--- config.mk ---
export PLATFORM = ihp-sg13g2
export DESIGN_NAME = fp8_add_sequencer
export DESIGN_NICKNAME = d
export VERILOG_FILES = /design/src/rtl/fp8_ctrl_pkg.sv /design/src/rtl/pin_strobe_sync.sv /design/src/rtl/fp8_add_sequencer.sv
export SDC_FILE = /design/constraint.sdc
export NUM_CORES = 1
export LEC_CHECK = 0
export ABC_AREA = 1
export ABC_CLOCK_PERIOD_IN_PS = 1200
export BUFFER_PORTS_ARGS = -buffer_cell sg13g2_buf_4
export CAP_MARGIN = 30
export CORE_UTILIZATION = 54
export CTS_BUF_LIST = sg13g2_buf_2 sg13g2_buf_4 sg13g2_buf_8
export CTS_CLUSTER_DIAMETER = 40
export CTS_CLUSTER_SIZE = 5
export DETAILED_ROUTE_END_ITERATION = 16
export PLACE_DENSITY = 0.83
export RECOVER_POWER = 25
export SYNTH_ARGS = -nofsm -noshare
export SYNTH_HDL_FRONTEND = slang
export SYNTH_SLANG_ARGS = --single-unit
--- constraint.sdc ---
create_clock -name clk -period 1.2 [get_ports clk]
set_input_delay 0 -clock clk [delete_from_list [all_inputs] [get_ports clk]]
set_output_delay 0 -clock clk [all_outputs]
set_load 0.01 [all_outputs]
--- src/rtl/fp8_ctrl_pkg.sv ---
// Shared types and constants for the fp8 adder control path.
package fp8_ctrl_pkg;

  // Operand and result byte width.
  localparam int FP8_W = 8;

  // Launch-latency counter width; covers ADD_LATENCY values 0..7.
  localparam int CNT_W = 3;

  // Pin command codes as driven on the cmd pins.
  typedef enum logic [1:0] {
    LOAD_A = 2'b00,
    LOAD_B = 2'b01,
    ADD    = 2'b10,
    ACC    = 2'b11
  } cmd_e;

  // Sequencer states.
  typedef enum logic [1:0] {
    IDLE = 2'b00,
    RUN  = 2'b01,
    DONE = 2'b10
  } state_e;

endpackage : fp8_ctrl_pkg

--- src/rtl/pin_strobe_sync.sv ---
// Two-flop synchronizer followed by a rising-edge detector for an
// asynchronous pin strobe. Produces a single-cycle pulse per pin rise.
// The previous-value flop freezes with ena, so a rise that arrives while
// the design is disabled is reported exactly once after ena returns.
module pin_strobe_sync (
  input  logic clk,
  input  logic rst,
  input  logic ena,
  input  logic pin,
  output logic pulse
);

  logic meta_reg;
  logic sync_reg;
  logic prev_reg;

  // Synchronizer chain keeps tracking the pin even while ena is low.
  always_ff @(posedge clk or posedge rst) begin
    if (rst) begin
      meta_reg <= 1'b0;
      sync_reg <= 1'b0;
    end else begin
      meta_reg <= pin;
      sync_reg <= meta_reg;
    end
  end

  // Previous synchronized level, held while disabled.
  always_ff @(posedge clk or posedge rst) begin
    if (rst) begin
      prev_reg <= 1'b0;
    end else if (ena) begin
      prev_reg <= sync_reg;
    end
  end

  // Pulse is suppressed while disabled; the held prev_reg keeps the edge pending.
  assign pulse = ena & sync_reg & ~prev_reg;

endmodule : pin_strobe_sync

--- src/rtl/fp8_add_sequencer.sv ---
// Command sequencer for the external 8-bit floating-point adder.
// Loads operands from the pins, launches the adder, waits a fixed latency,
// captures the sum and optionally feeds it back as operand A (accumulate).
module fp8_add_sequencer
  import fp8_ctrl_pkg::*;
#(
  parameter int ADD_LATENCY = 1
) (
  input  logic             clk,
  input  logic             rst,
  input  logic             ena,
  input  logic [FP8_W-1:0] data_in,
  input  logic [1:0]       cmd,
  input  logic             strb,
  output logic [FP8_W-1:0] add_a,
  output logic [FP8_W-1:0] add_b,
  output logic             add_go,
  input  logic [FP8_W-1:0] add_sum,
  output logic [FP8_W-1:0] result,
  output logic             busy,
  output logic             done,
  output logic             dropped
);

  // Counter reload value; the counter equals this only in the first RUN cycle.
  localparam logic [CNT_W-1:0] LAT = CNT_W'(ADD_LATENCY);

  logic             cmd_ev;
  cmd_e             cmd_code;

  state_e           state_reg,   state_next;
  logic [CNT_W-1:0] cnt_reg,     cnt_next;
  logic [FP8_W-1:0] a_reg,       a_next;
  logic [FP8_W-1:0] b_reg,       b_next;
  logic [FP8_W-1:0] result_reg,  result_next;
  logic             acc_reg,     acc_next;
  logic             dropped_reg, dropped_next;

  pin_strobe_sync u_strb_sync (
    .clk   (clk),
    .rst   (rst),
    .ena   (ena),
    .pin   (strb),
    .pulse (cmd_ev)
  );

  // cmd is only guaranteed stable around the strobe, so it is decoded only when cmd_ev fires.
  assign cmd_code = cmd_e'(cmd);

  // State, counter, operand and flag registers; everything holds while disabled.
  always_ff @(posedge clk or posedge rst) begin
    if (rst) begin
      state_reg   <= IDLE;
      cnt_reg     <= '0;
      a_reg       <= '0;
      b_reg       <= '0;
      result_reg  <= '0;
      acc_reg     <= 1'b0;
      dropped_reg <= 1'b0;
    end else if (ena) begin
      state_reg   <= state_next;
      cnt_reg     <= cnt_next;
      a_reg       <= a_next;
      b_reg       <= b_next;
      result_reg  <= result_next;
      acc_reg     <= acc_next;
      dropped_reg <= dropped_next;
    end
  end

  // Next-state and datapath update logic.
  always_comb begin
    state_next   = state_reg;
    cnt_next     = cnt_reg;
    a_next       = a_reg;
    b_next       = b_reg;
    result_next  = result_reg;
    acc_next     = acc_reg;
    dropped_next = dropped_reg;

    case (state_reg)
      IDLE: begin
        if (cmd_ev) begin
          case (cmd_code)
            LOAD_A: begin
              a_next       = data_in;
              dropped_next = 1'b0;
            end
            LOAD_B: begin
              b_next = data_in;
            end
            ADD: begin
              state_next = RUN;
              cnt_next   = LAT;
            end
            ACC: begin
              b_next     = data_in;
              acc_next   = 1'b1;
              state_next = RUN;
              cnt_next   = LAT;
            end
            default: begin
              state_next = IDLE;
            end
          endcase
        end
      end

      RUN: begin
        if (cmd_ev) begin
          dropped_next = 1'b1;
        end
        if (cnt_reg == '0) begin
          result_next = add_sum;
          if (acc_reg) begin
            a_next   = add_sum;
            acc_next = 1'b0;
          end
          state_next = DONE;
        end else begin
          cnt_next = cnt_reg - 1'b1;
        end
      end

      DONE: begin
        if (cmd_ev) begin
          dropped_next = 1'b1;
        end
        state_next = IDLE;
      end

      default: begin
        state_next = IDLE;
      end
    endcase
  end

  // Outputs come from registers or the decoded state; the pulses are masked while disabled.
  assign add_a   = a_reg;
  assign add_b   = b_reg;
  assign result  = result_reg;
  assign dropped = dropped_reg;
  assign busy    = (state_reg != IDLE);
  assign add_go  = ena && (state_reg == RUN) && (cnt_reg == LAT);
  assign done    = ena && (state_reg == DONE);

endmodule : fp8_add_sequencer

==> results of run 1 <==
## cell families after synthesis
group	after synthesis
AOI/OAI and AO/OA	32
xor gates and xnor gates	1
and+or+nand+nor	93
DFF	34
buffers and inverters	33
## layout make-up
| cell class | count | area, µm² | share of cell area, % |
|---|---|---|---|
| clock buffers | 9 | 131 | 3.15 |
| clock inverters | 6 | 32.7 | 0.786 |
| inverters | 27 | 163 | 3.93 |
| multi-input cells | 126 | 1050 | 25.4 |
| flip-flops and latches | 34 | 1670 | 40.1 |
| repair buffers | 82 | 1110 | 26.6 |
## worst max-delay path, cell delays in order
cell           delay, ns
dlygate4sd3_1       0.35
buf_4               0.10
nand2_1             0.09
nor2b_2             0.11
nor2b_2             0.07
nor2_2              0.14
buf_1               0.17
nand3_1             0.11
nand2_1             0.05
## cell usage after synthesis
master    instances  area share [%]
buf_2             2            0.61
inv_4             3             1.1
nand3_1          15             4.6
a21oi_2           1            0.49
o21ai_1          29             8.8
buf_4             2            0.98
nor2_1            5             1.2
dfrbpq_1         34              56
nor3_1            1            0.30
xnor2_1           1            0.49
nor2_2            5             1.8
buf_8             2             1.6
nor2b_2           2            0.85
nand2_1          62              15
nand2_2           2            0.73
inv_1            24             4.4
nor4_1            1            0.37
a21oi_1           2            0.61
## worst max path at each step
stage / startpoint / depth (start not counted) / endpoint / slack, ns
finish: ena / 9 / add_a[3]$_DFFE_PP0P_ / 0.10
floorplan: state_reg[1]$_DFFE_PP0P_ / 7 / add_a[0]$_DFFE_PP0P_ / 0.32
global placement: state_reg[1]$_DFFE_PP0P_ / 7 / add_a[3]$_DFFE_PP0P_ / 0.21
CTS: ena / 9 / add_a[3]$_DFFE_PP0P_ / 0.13
detailed placement: state_reg[0]$_DFFE_PP0P_ / 6 / add_a[3]$_DFFE_PP0P_ / 0.16
global route: ena / 9 / add_a[2]$_DFFE_PP0P_ / 0.02
## through the flow
stage / hold slack, ns / setup slack [ns] / std cells / total power [W] / cell area, µm²
6_report: 0.0140 / 0.103 / 284 / 0.00433 / 4150
5_1_grt: 0.0163 / 0.0189 / 284 / 0.00456 / 4150
4_1_cts: 0.00997 / 0.129 / 284 / 0.00433 / 4160
3_5_place_dp: 0.0925 / 0.159 / 252 / 0.00373 / 3720
3_3_place_gp: 0.0927 / 0.212 / 252 / 0.00368 / 3720
2_1_floorplan: 0.0322 / 0.317 / 193 / 0.00307 / 2980
## metal layers
metal	global-route usage, %	wire [µm]	vias up	share of wire (%)
Metal1	-	-	815	-
Metal2	21.7	3710	692	57
Metal3	11.2	2590	47	40
Metal4	0	214	0	3.3
Metal5	0	0	-	0
## power groups by stage
stage               logic, W  clock network [W]  registers (W)
detailed placement   0.00138                  0        0.00235
floorplan           0.000690                  0        0.00238
finish               0.00143           0.000557        0.00234
global placement     0.00134                  0        0.00234
global route         0.00158           0.000614        0.00237
CTS                  0.00142           0.000567        0.00233
## timing repair
action                                  4_1_cts  5_1_grt
hold endpoints to repair                     17        0
hold buffers                                 17        0
endpoints found under the setup margin        0        0
==> impl_metrics.yaml, run 1 <==
critical_path:
  ff2ff_path_depth: 7
  crit_path_max_fanout: 7
  worstReg2RegEnd: "add_a[7]$_DFFE_PP0P_"
  r2r_start: "state_reg[1]$_DFFE_PP0P_"
  worstPathArrival_ns: 1.20
  critPathLaunchType: "input port"
  crit_type: "in2reg"
  endpoint_kind: "register"
  regToRegSetupSlack_ns: 0.11
  required_ns: 1.30
power_and_ir_drop:
  power_frac_clock_pct: 12.9
  p_leak_nw: 107
  combPwrFrac_pct: 33.0
  p_seq_share_pct: 54.1
  power.density_nw_per_um2: 1040
  internal_power_w: 0.00312
  p_sw_share_pct: 27.8
  ir_worst_vdd_mv: 7.43
  switching_power_w: 0.00120
die:
  die_area_um2: 11900
  coreArea_um2: 5310
  start_util_pct: 56.1
  die_x_um: 109
  fp-row-count: 19
  nWellTaps: 0
  io_pins: 50
  die_h_um: 109
timing:
  fmax_mhz: 912
  period_needed_ns: 1.10
  finClkSkew_ns: 0.00431
  setup_viol: 0
  final_hold_viol_count: 0
  worstMarginPinSlew_ns: 0.217
  fin_setup_tns_ns: 0
  drv_fanout: 0
  post-route-period-util_pct: 91.4
  rsz0062_at_grt: "no"
  slew-limit-headroom_pct: 91.4
  maxSlewViolCount: 0
finish:
  layout_commonest_cell: "nand2_1"
  drive_above_1_share_pct: 24.6
  num-nets-final: 302
  diodes: 0
  fillCellCount: 225
  final_util_pct: 78.2
  areaGrowthSynthToFinish_pct: 39.5
  layout_common_cells: "nand2_1 (62), buf_4 (56), dfrbpq_1 (34), inv_1 (30), o21ai_1 (29)"
drt:
  drt_iter0_markers: 80
  detail-route-antenna-nets: 0
  viasPerCell: 5.47
  wl_um: 6520
  num_vias: 1554
  drc: 0
  first_pass_iters: 4
  avgRoutedWirePerCell_um: 22.9
logic_synthesis:
  yosys_warnings: 1
  ys_seq_elements: 34
  synth_fp_nets: 215
  synthSimpleGateAreaFrac_pct: 25.0
  syn-mean-instance-area_um2: 15.4
  synth-xor-area-share_pct: 0.488
  synthCells: 193
  syn-cell-area_um2: 2980
  synth_mux_area_share_pct: 0
  synth_comb_area_leader: "simple AND/OR/NAND/NOR gates"
  yosysUniqueCellTypes: 18
  synth_compound_area_share_pct: 9.93
  synth-seq-area-share_pct: 55.9
clock_tree:
  cts_sinks: 34
  cts_setup_buffers: 0
  clk_latency_ns: 0.22
  numCtsBuffers: 9
  root_buffer: "buf_4"
  path_clk_slew_ns: 0.04
  htreeDepth: 3
  cts_resized: 0
  cts_tree: "built"
  cts_buffer_depth: 2
place:
  hpwlAfterDp_um: 4750
  gp_congestion: 0.510
  io_buffers: 49
global_route:
  antenna_found_initial: 0
  first_global_vias: 1561
  grt_usage_pct: 7.86
  grt_pass1_wl_um: 10300
  grt_overflow: 0
  grt_max_degree: 9
min_path:
  hold_depth: 3
  hold_path.class: "in2reg"
  hp-start: "add_sum[2]"
  min_to: "result[2]$_DFFE_PP0P_"
outcome:
  status: "finished, final reports clean"
run:
  maxCapViolCount: 0
(Power assumes the default switching activity.)
==> run 2: changes to the inputs <==
==> constraint.sdc (replaced) <==
create_clock -name clk -period 1.2 [get_ports clk]
set_input_delay 0.18 -clock clk [delete_from_list [all_inputs] [get_ports clk]]
set_output_delay 0.18 -clock clk [all_outputs]
set_load 0.01 [all_outputs]
==> impl_metrics.yaml, run 2 (same netlist as run 1, synthesis figures left out) <==
power_and_ir_drop:
  internal_power_w: 0.00310
  power.density_nw_per_um2: 1100
  p_seq_share_pct: 54.8
  p_leak_nw: 115
  ir_worst_vdd_mv: 7.28
  combPwrFrac_pct: 32.3
  switching_power_w: 0.00115
  power_frac_clock_pct: 12.9
  p_sw_share_pct: 27.1
critical_path:
  slowest_delay_ns: 0.24
  worstPathCellList: "nor2_2 -> nand2_1 -> nor4_1 -> buf_4"
  cpMaxStageDelayCell: "dfrbpq_1"
  worstPathArrival_ns: 0.92
  crit_path_max_fanout: 5
  cp_top_family: "simple AND/OR/NAND/NOR gates"
  ff2ff_path_depth: 5
  critPathLaunchType: "register"
  worstSetupPathDepth: 4
  endpoint_kind: "output port"
  critPathBufInv: 1
  crit_type: "reg2out"
  required_ns: 1.02
global_route:
  grt_usage_pct: 6.75
  grt_overflow: 0
  first_global_vias: 1428
  antenna_found_initial: 0
  grt_pass1_wl_um: 8810
  grt_max_degree: 9
drt:
  wl_metal2_um: 3080
  viasPerCell: 5.22
  first_pass_iters: 4
  route.metal3.wl_um: 2270
  avgRoutedWirePerCell_um: 20.4
  detail-route-antenna-nets: 0
  drc: 0
  wl_um: 5460
  metal4WireLength_um: 112
  drt_iter0_markers: 57
  num_vias: 1394
clock_tree:
  cts_resized: 0
  htreeDepth: 3
  numCtsBuffers: 9
  cts_buffer_depth: 2
  path_clk_slew_ns: 0.04
  cts_hold_buffers: 0
  clk_latency_ns: 0.22
  cts_sinks: 34
  cts_tree: "built"
  root_buffer: "buf_4"
  cts_setup_buffers: 0
timing:
  slew-limit-headroom_pct: 89.7
  setup_viol: 0
  fin_setup_tns_ns: 0
  period_needed_ns: 1.10
  fmax_mhz: 909
  rsz0062_at_grt: "no"
  final_hold_viol_count: 0
  post-route-period-util_pct: 91.7
  finClkSkew_ns: 0.00357
  worstMarginPinSlew_ns: 0.258
  holdWs_ns: 0.138
  drv_fanout: 0
  maxSlewViolCount: 0
finish:
  multi_input_area_um2: 1050
  num-nets-final: 285
  final_util_pct: 73.1
  layout_commonest_cell: "nand2_1"
  layout_common_cells: "nand2_1 (62), buf_4 (57), dfrbpq_1 (34), inv_1 (30), o21ai_1 (29)"
  seqCellArea_um2: 1670
  areaGrowthSynthToFinish_pct: 30.4
  fillCellCount: 254
  diodes: 0
  drive_above_1_share_pct: 26.6
place:
  hpwlAfterDp_um: 4550
  gp_congestion: 0.511
  io_buffers: 49
run:
  maxCapViolCount: 0
die:
  start_util_pct: 56.1
  io_pins: 50
  die_h_um: 109
  nWellTaps: 0
  coreArea_um2: 5310
  die_x_um: 109
  fp-row-count: 19
  die_area_um2: 11900
outcome:
  status: "finished, final reports clean"
min_path:
  hold_depth: 3
  hold_path.class: "in2reg"
-- run 2: cell count changes in the layout (fill, tap and decap cells not counted), sizes merged --
cell	delta
dlygate4sd3	-17
-- run 2: final timing paths --
kind | end | slack (ns) | startpoint
max | add_go | 0.1 | state_reg[1]$_DFFE_PP0P_
min | add_b[5]$_DFFE_PP0P_ | 0.14 | data_in[5]
max reg2reg | result[4]$_DFFE_PP0P_ | 0.13 | state_reg[0]$_DFFE_PP0P_
min reg2reg | u_strb_sync.sync_reg$_DFF_PP0_ | 0.20 | u_strb_sync.meta_reg$_DFF_PP0_
max in group asynchronous | add_a[3]$_DFFE_PP0P_ | 0.50 | rst
min in group asynchronous | add_b[4]$_DFFE_PP0P_ | 0.42 | rst
-- run 2: area by class of cell --
type / instances / area share, %
clock inverter: 6 / 0.841
timing repair buffer: 65 / 21.5
multi-input combinational: 126 / 27.1
sequential: 34 / 42.9
inverter: 27 / 4.21
clock buffer: 9 / 3.36
-- run 2: power groups by stage --
stage               Sequential, W  Combinational (W)  Clock [W]
CTS                       0.00234            0.00139   0.000559
floorplan                 0.00238           0.000690          0
finish                    0.00233            0.00137   0.000547
global route              0.00238            0.00152   0.000605
global placement          0.00234            0.00136          0
detailed placement        0.00235            0.00139          0
-- run 2: worst reg2reg max path: stages, from the launching register on --
cell and delay, ns:
dfrbpq_1 0.26, nand2_2 0.17, inv_4 0.05, nand3_1 0.18, buf_1 0.15, o21ai_1 0.11
-- run 2: metal layers --
layer / share of wire, % / track usage, %
Metal2: 56 / 18.2
Metal3: 42 / 9.92
Metal4: 2.1 / 0
Metal5: 0 / 0
-- run 2: through the flow --
step           power, W  cells  worst slack [ns]  instance area, µm²
3_5_place_dp    0.00374    252             0.118                3720
6_report        0.00425    267            0.0995                3880
5_1_grt         0.00450    267            0.0210                3880
4_1_cts         0.00429    267            0.0886                3880
3_3_place_gp    0.00370    252             0.127                3720
2_1_floorplan   0.00307    193             0.223                2980
==> run 3: changes to the inputs <==
SYNTH_HIERARCHICAL = 1   (was unset)
==> impl_metrics.yaml, run 3 <==
outcome:
  status: "finished, final reports clean"
drt:
  wl_metal2_um: 3500
  first_pass_iters: 4
  avgRoutedWirePerCell_um: 24.1
  viasPerCell: 5.69
  drt_iter0_markers: 82
  wl_um: 6110
  drc: 0
  detail-route-antenna-nets: 0
  route.metal3.wl_um: 2350
  metal4WireLength_um: 257
  num_vias: 1439
logic_synthesis:
  ys_top_cells_by_area: "dfrbpq_1 (56%), nand2_1 (11%), mux2_1 (4.9%), inv_1 (4.1%), a21oi_1 (4.0%)"
  syn-mean-instance-area_um2: 16.5
  synth_fp_nets: 201
  synthCells: 179
  ys_seq_elements: 34
  synth-seq-area-share_pct: 56.5
  yosysMostFrequentCell: "nand2_1"
  synth_top_area_share_pct: 56.5
  yosysUniqueCellTypes: 22
  synth_common_cells: "nand2_1 (43), dfrbpq_1 (34), inv_1 (22), a21oi_1 (13)"
  synth_flop_cell: "dfrbpq_1"
  syn-cell-area_um2: 2950
  yosys_warnings: 4
  yosysTopAreaCell: "dfrbpq_1"
timing:
  fmax_mhz: 908
  finClkSkew_ns: 0.00626
  final_hold_viol_count: 0
  fin_setup_tns_ns: 0
  period_needed_ns: 1.10
  worstMarginPinSlew_ns: 0.245
  drv_fanout: 0
  rsz0062_at_grt: "no"
  maxSlewViolCount: 0
  setup_viol: 0
  slew-limit-headroom_pct: 90.2
  post-route-period-util_pct: 91.8
critical_path:
  cp-startpoint: "state_reg[1]$_DFFE_PP0P_"
  crit_path_max_fanout: 5
  ff2ff_path_depth: 7
  r2r_start: "state_reg[1]$_DFFE_PP0P_"
  required_ns: 1.02
  critPathLaunchType: "register"
  endpoint_kind: "output port"
  worstPathArrival_ns: 0.92
  regToRegSetupSlack_ns: 0.11
  crit_type: "reg2out"
global_route:
  grt_overflow: 0
  grt_max_degree: 9
  first_global_vias: 1460
  grt_usage_pct: 7.77
  grt_pass1_wl_um: 9910
  antenna_found_initial: 0
place:
  io_buffers: 49
  gp_congestion: 0.525
  hpwlAfterDp_um: 4860
min_path:
  hp-start: "add_sum[1]"
  hold_depth: 3
  hold_path.class: "in2reg"
clock_tree:
  cts_sinks: 34
  path_clk_slew_ns: 0.04
  clk_latency_ns: 0.23
  cts_buffer_depth: 2
  cts_tree: "built"
  root_buffer: "buf_4"
  htreeDepth: 3
  cts_setup_buffers: 0
  numCtsBuffers: 9
finish:
  num-nets-final: 271
  diodes: 0
  drive_above_1_share_pct: 29.6
  final_util_pct: 73.8
  areaGrowthSynthToFinish_pct: 31.9
  layout_common_cells: "buf_4 (56), nand2_1 (44), dfrbpq_1 (32), inv_1 (27), a21oi_1 (13)"
  layout_commonest_cell: "buf_4"
die:
  die_x_um: 109
  coreArea_um2: 5270
  die_h_um: 109
  nWellTaps: 0
  io_pins: 50
  start_util_pct: 55.9
  die_area_um2: 11900
  fp-row-count: 19
power_and_ir_drop:
  ir_worst_vdd_mv: 8.31
  p_leak_nw: 117
  power.density_nw_per_um2: 1170
run:
  maxCapViolCount: 0
[run 3: path summary, 6_finish.rpt]
kind	endpoint
worst max-delay path	add_go
worst min-delay path	result[1]$_DFFE_PP0P_
worst max register to register	add_a[7]$_DFFE_PP0P_
worst min register to register	u_strb_sync/sync_reg$_DFF_PP0_
max in group asynchronous	result[2]$_DFFE_PP0P_
min in group asynchronous	u_strb_sync/sync_reg$_DFF_PP0_
[run 3: area by class of cell]
type | instances | area (µm²)
inverter | 24 | 140
clock buffer | 9 | 131
multi-input combinational | 117 | 1090
clock inverter | 6 | 32.7
sequential | 34 | 1670
timing repair buffer | 63 | 831
fill | 228 | 1380
[run 3: worst max-delay path, stage by stage, from the launching register on]
cell and delay, ns:
dfrbpq_2 0.21, inv_4 0.03, nand2_2 0.08, inv_2 0.06, nand2_2 0.07, nor4_2 0.11
buf_4 0.13
[run 3: what timing repair did]
action	CTS	global route
gates resized for setup	2	3
hold buffers	0	0
setup endpoints to repair	1	5
[run 3: routing by layer]
layer	part of all wire (%)	global-route usage (%)	vias to the layer above
Metal1	-	-	744
Metal3	38	10.0	48
Metal5	0	0	-
Metal2	57	22.8	647
Metal4	4.2	0	0
[run 3: where the power goes]
part / total [W] / switching (W) / internal (W)
Sequential: 0.00238 / 0.000207 / 0.00217
Clock: 0.000569 / 0.000279 / 0.000289
Combinational: 0.00159 / 0.000815 / 0.000779
[run 3: stage by stage]
| step | power, W | cells | instance area (µm²) | hold slack, ns | setup WS, ns |
|---|---|---|---|---|---|
| 6_report | 0.00454 | 253 | 3890 | 0.141 | 0.0986 |
| 3_3_place_gp | 0.00389 | 238 | 3730 | 0.192 | 0.130 |
| 5_1_grt | 0.00481 | 253 | 3890 | 0.127 | 0.00683 |
| 4_1_cts | 0.00456 | 253 | 3900 | 0.0345 | 0.0255 |
| 3_5_place_dp | 0.00397 | 238 | 3730 | 0.190 | 0.0533 |
| 2_1_floorplan | 0.00319 | 179 | 2950 | 0.184 | 0.276 |
[run 3: kinds of logic (layout without fill, tap and decap cells)]
kind of cell    count (synthesis)  after routing  synth area share (%)
mux                             8              8                  4.92
flops                          34             34                  56.5
compound gates                 26             26                  8.49
xor+xnor                        1              1                 0.492
buf+inv                        28            102                  6.89
simple gates                   82             82                  22.7
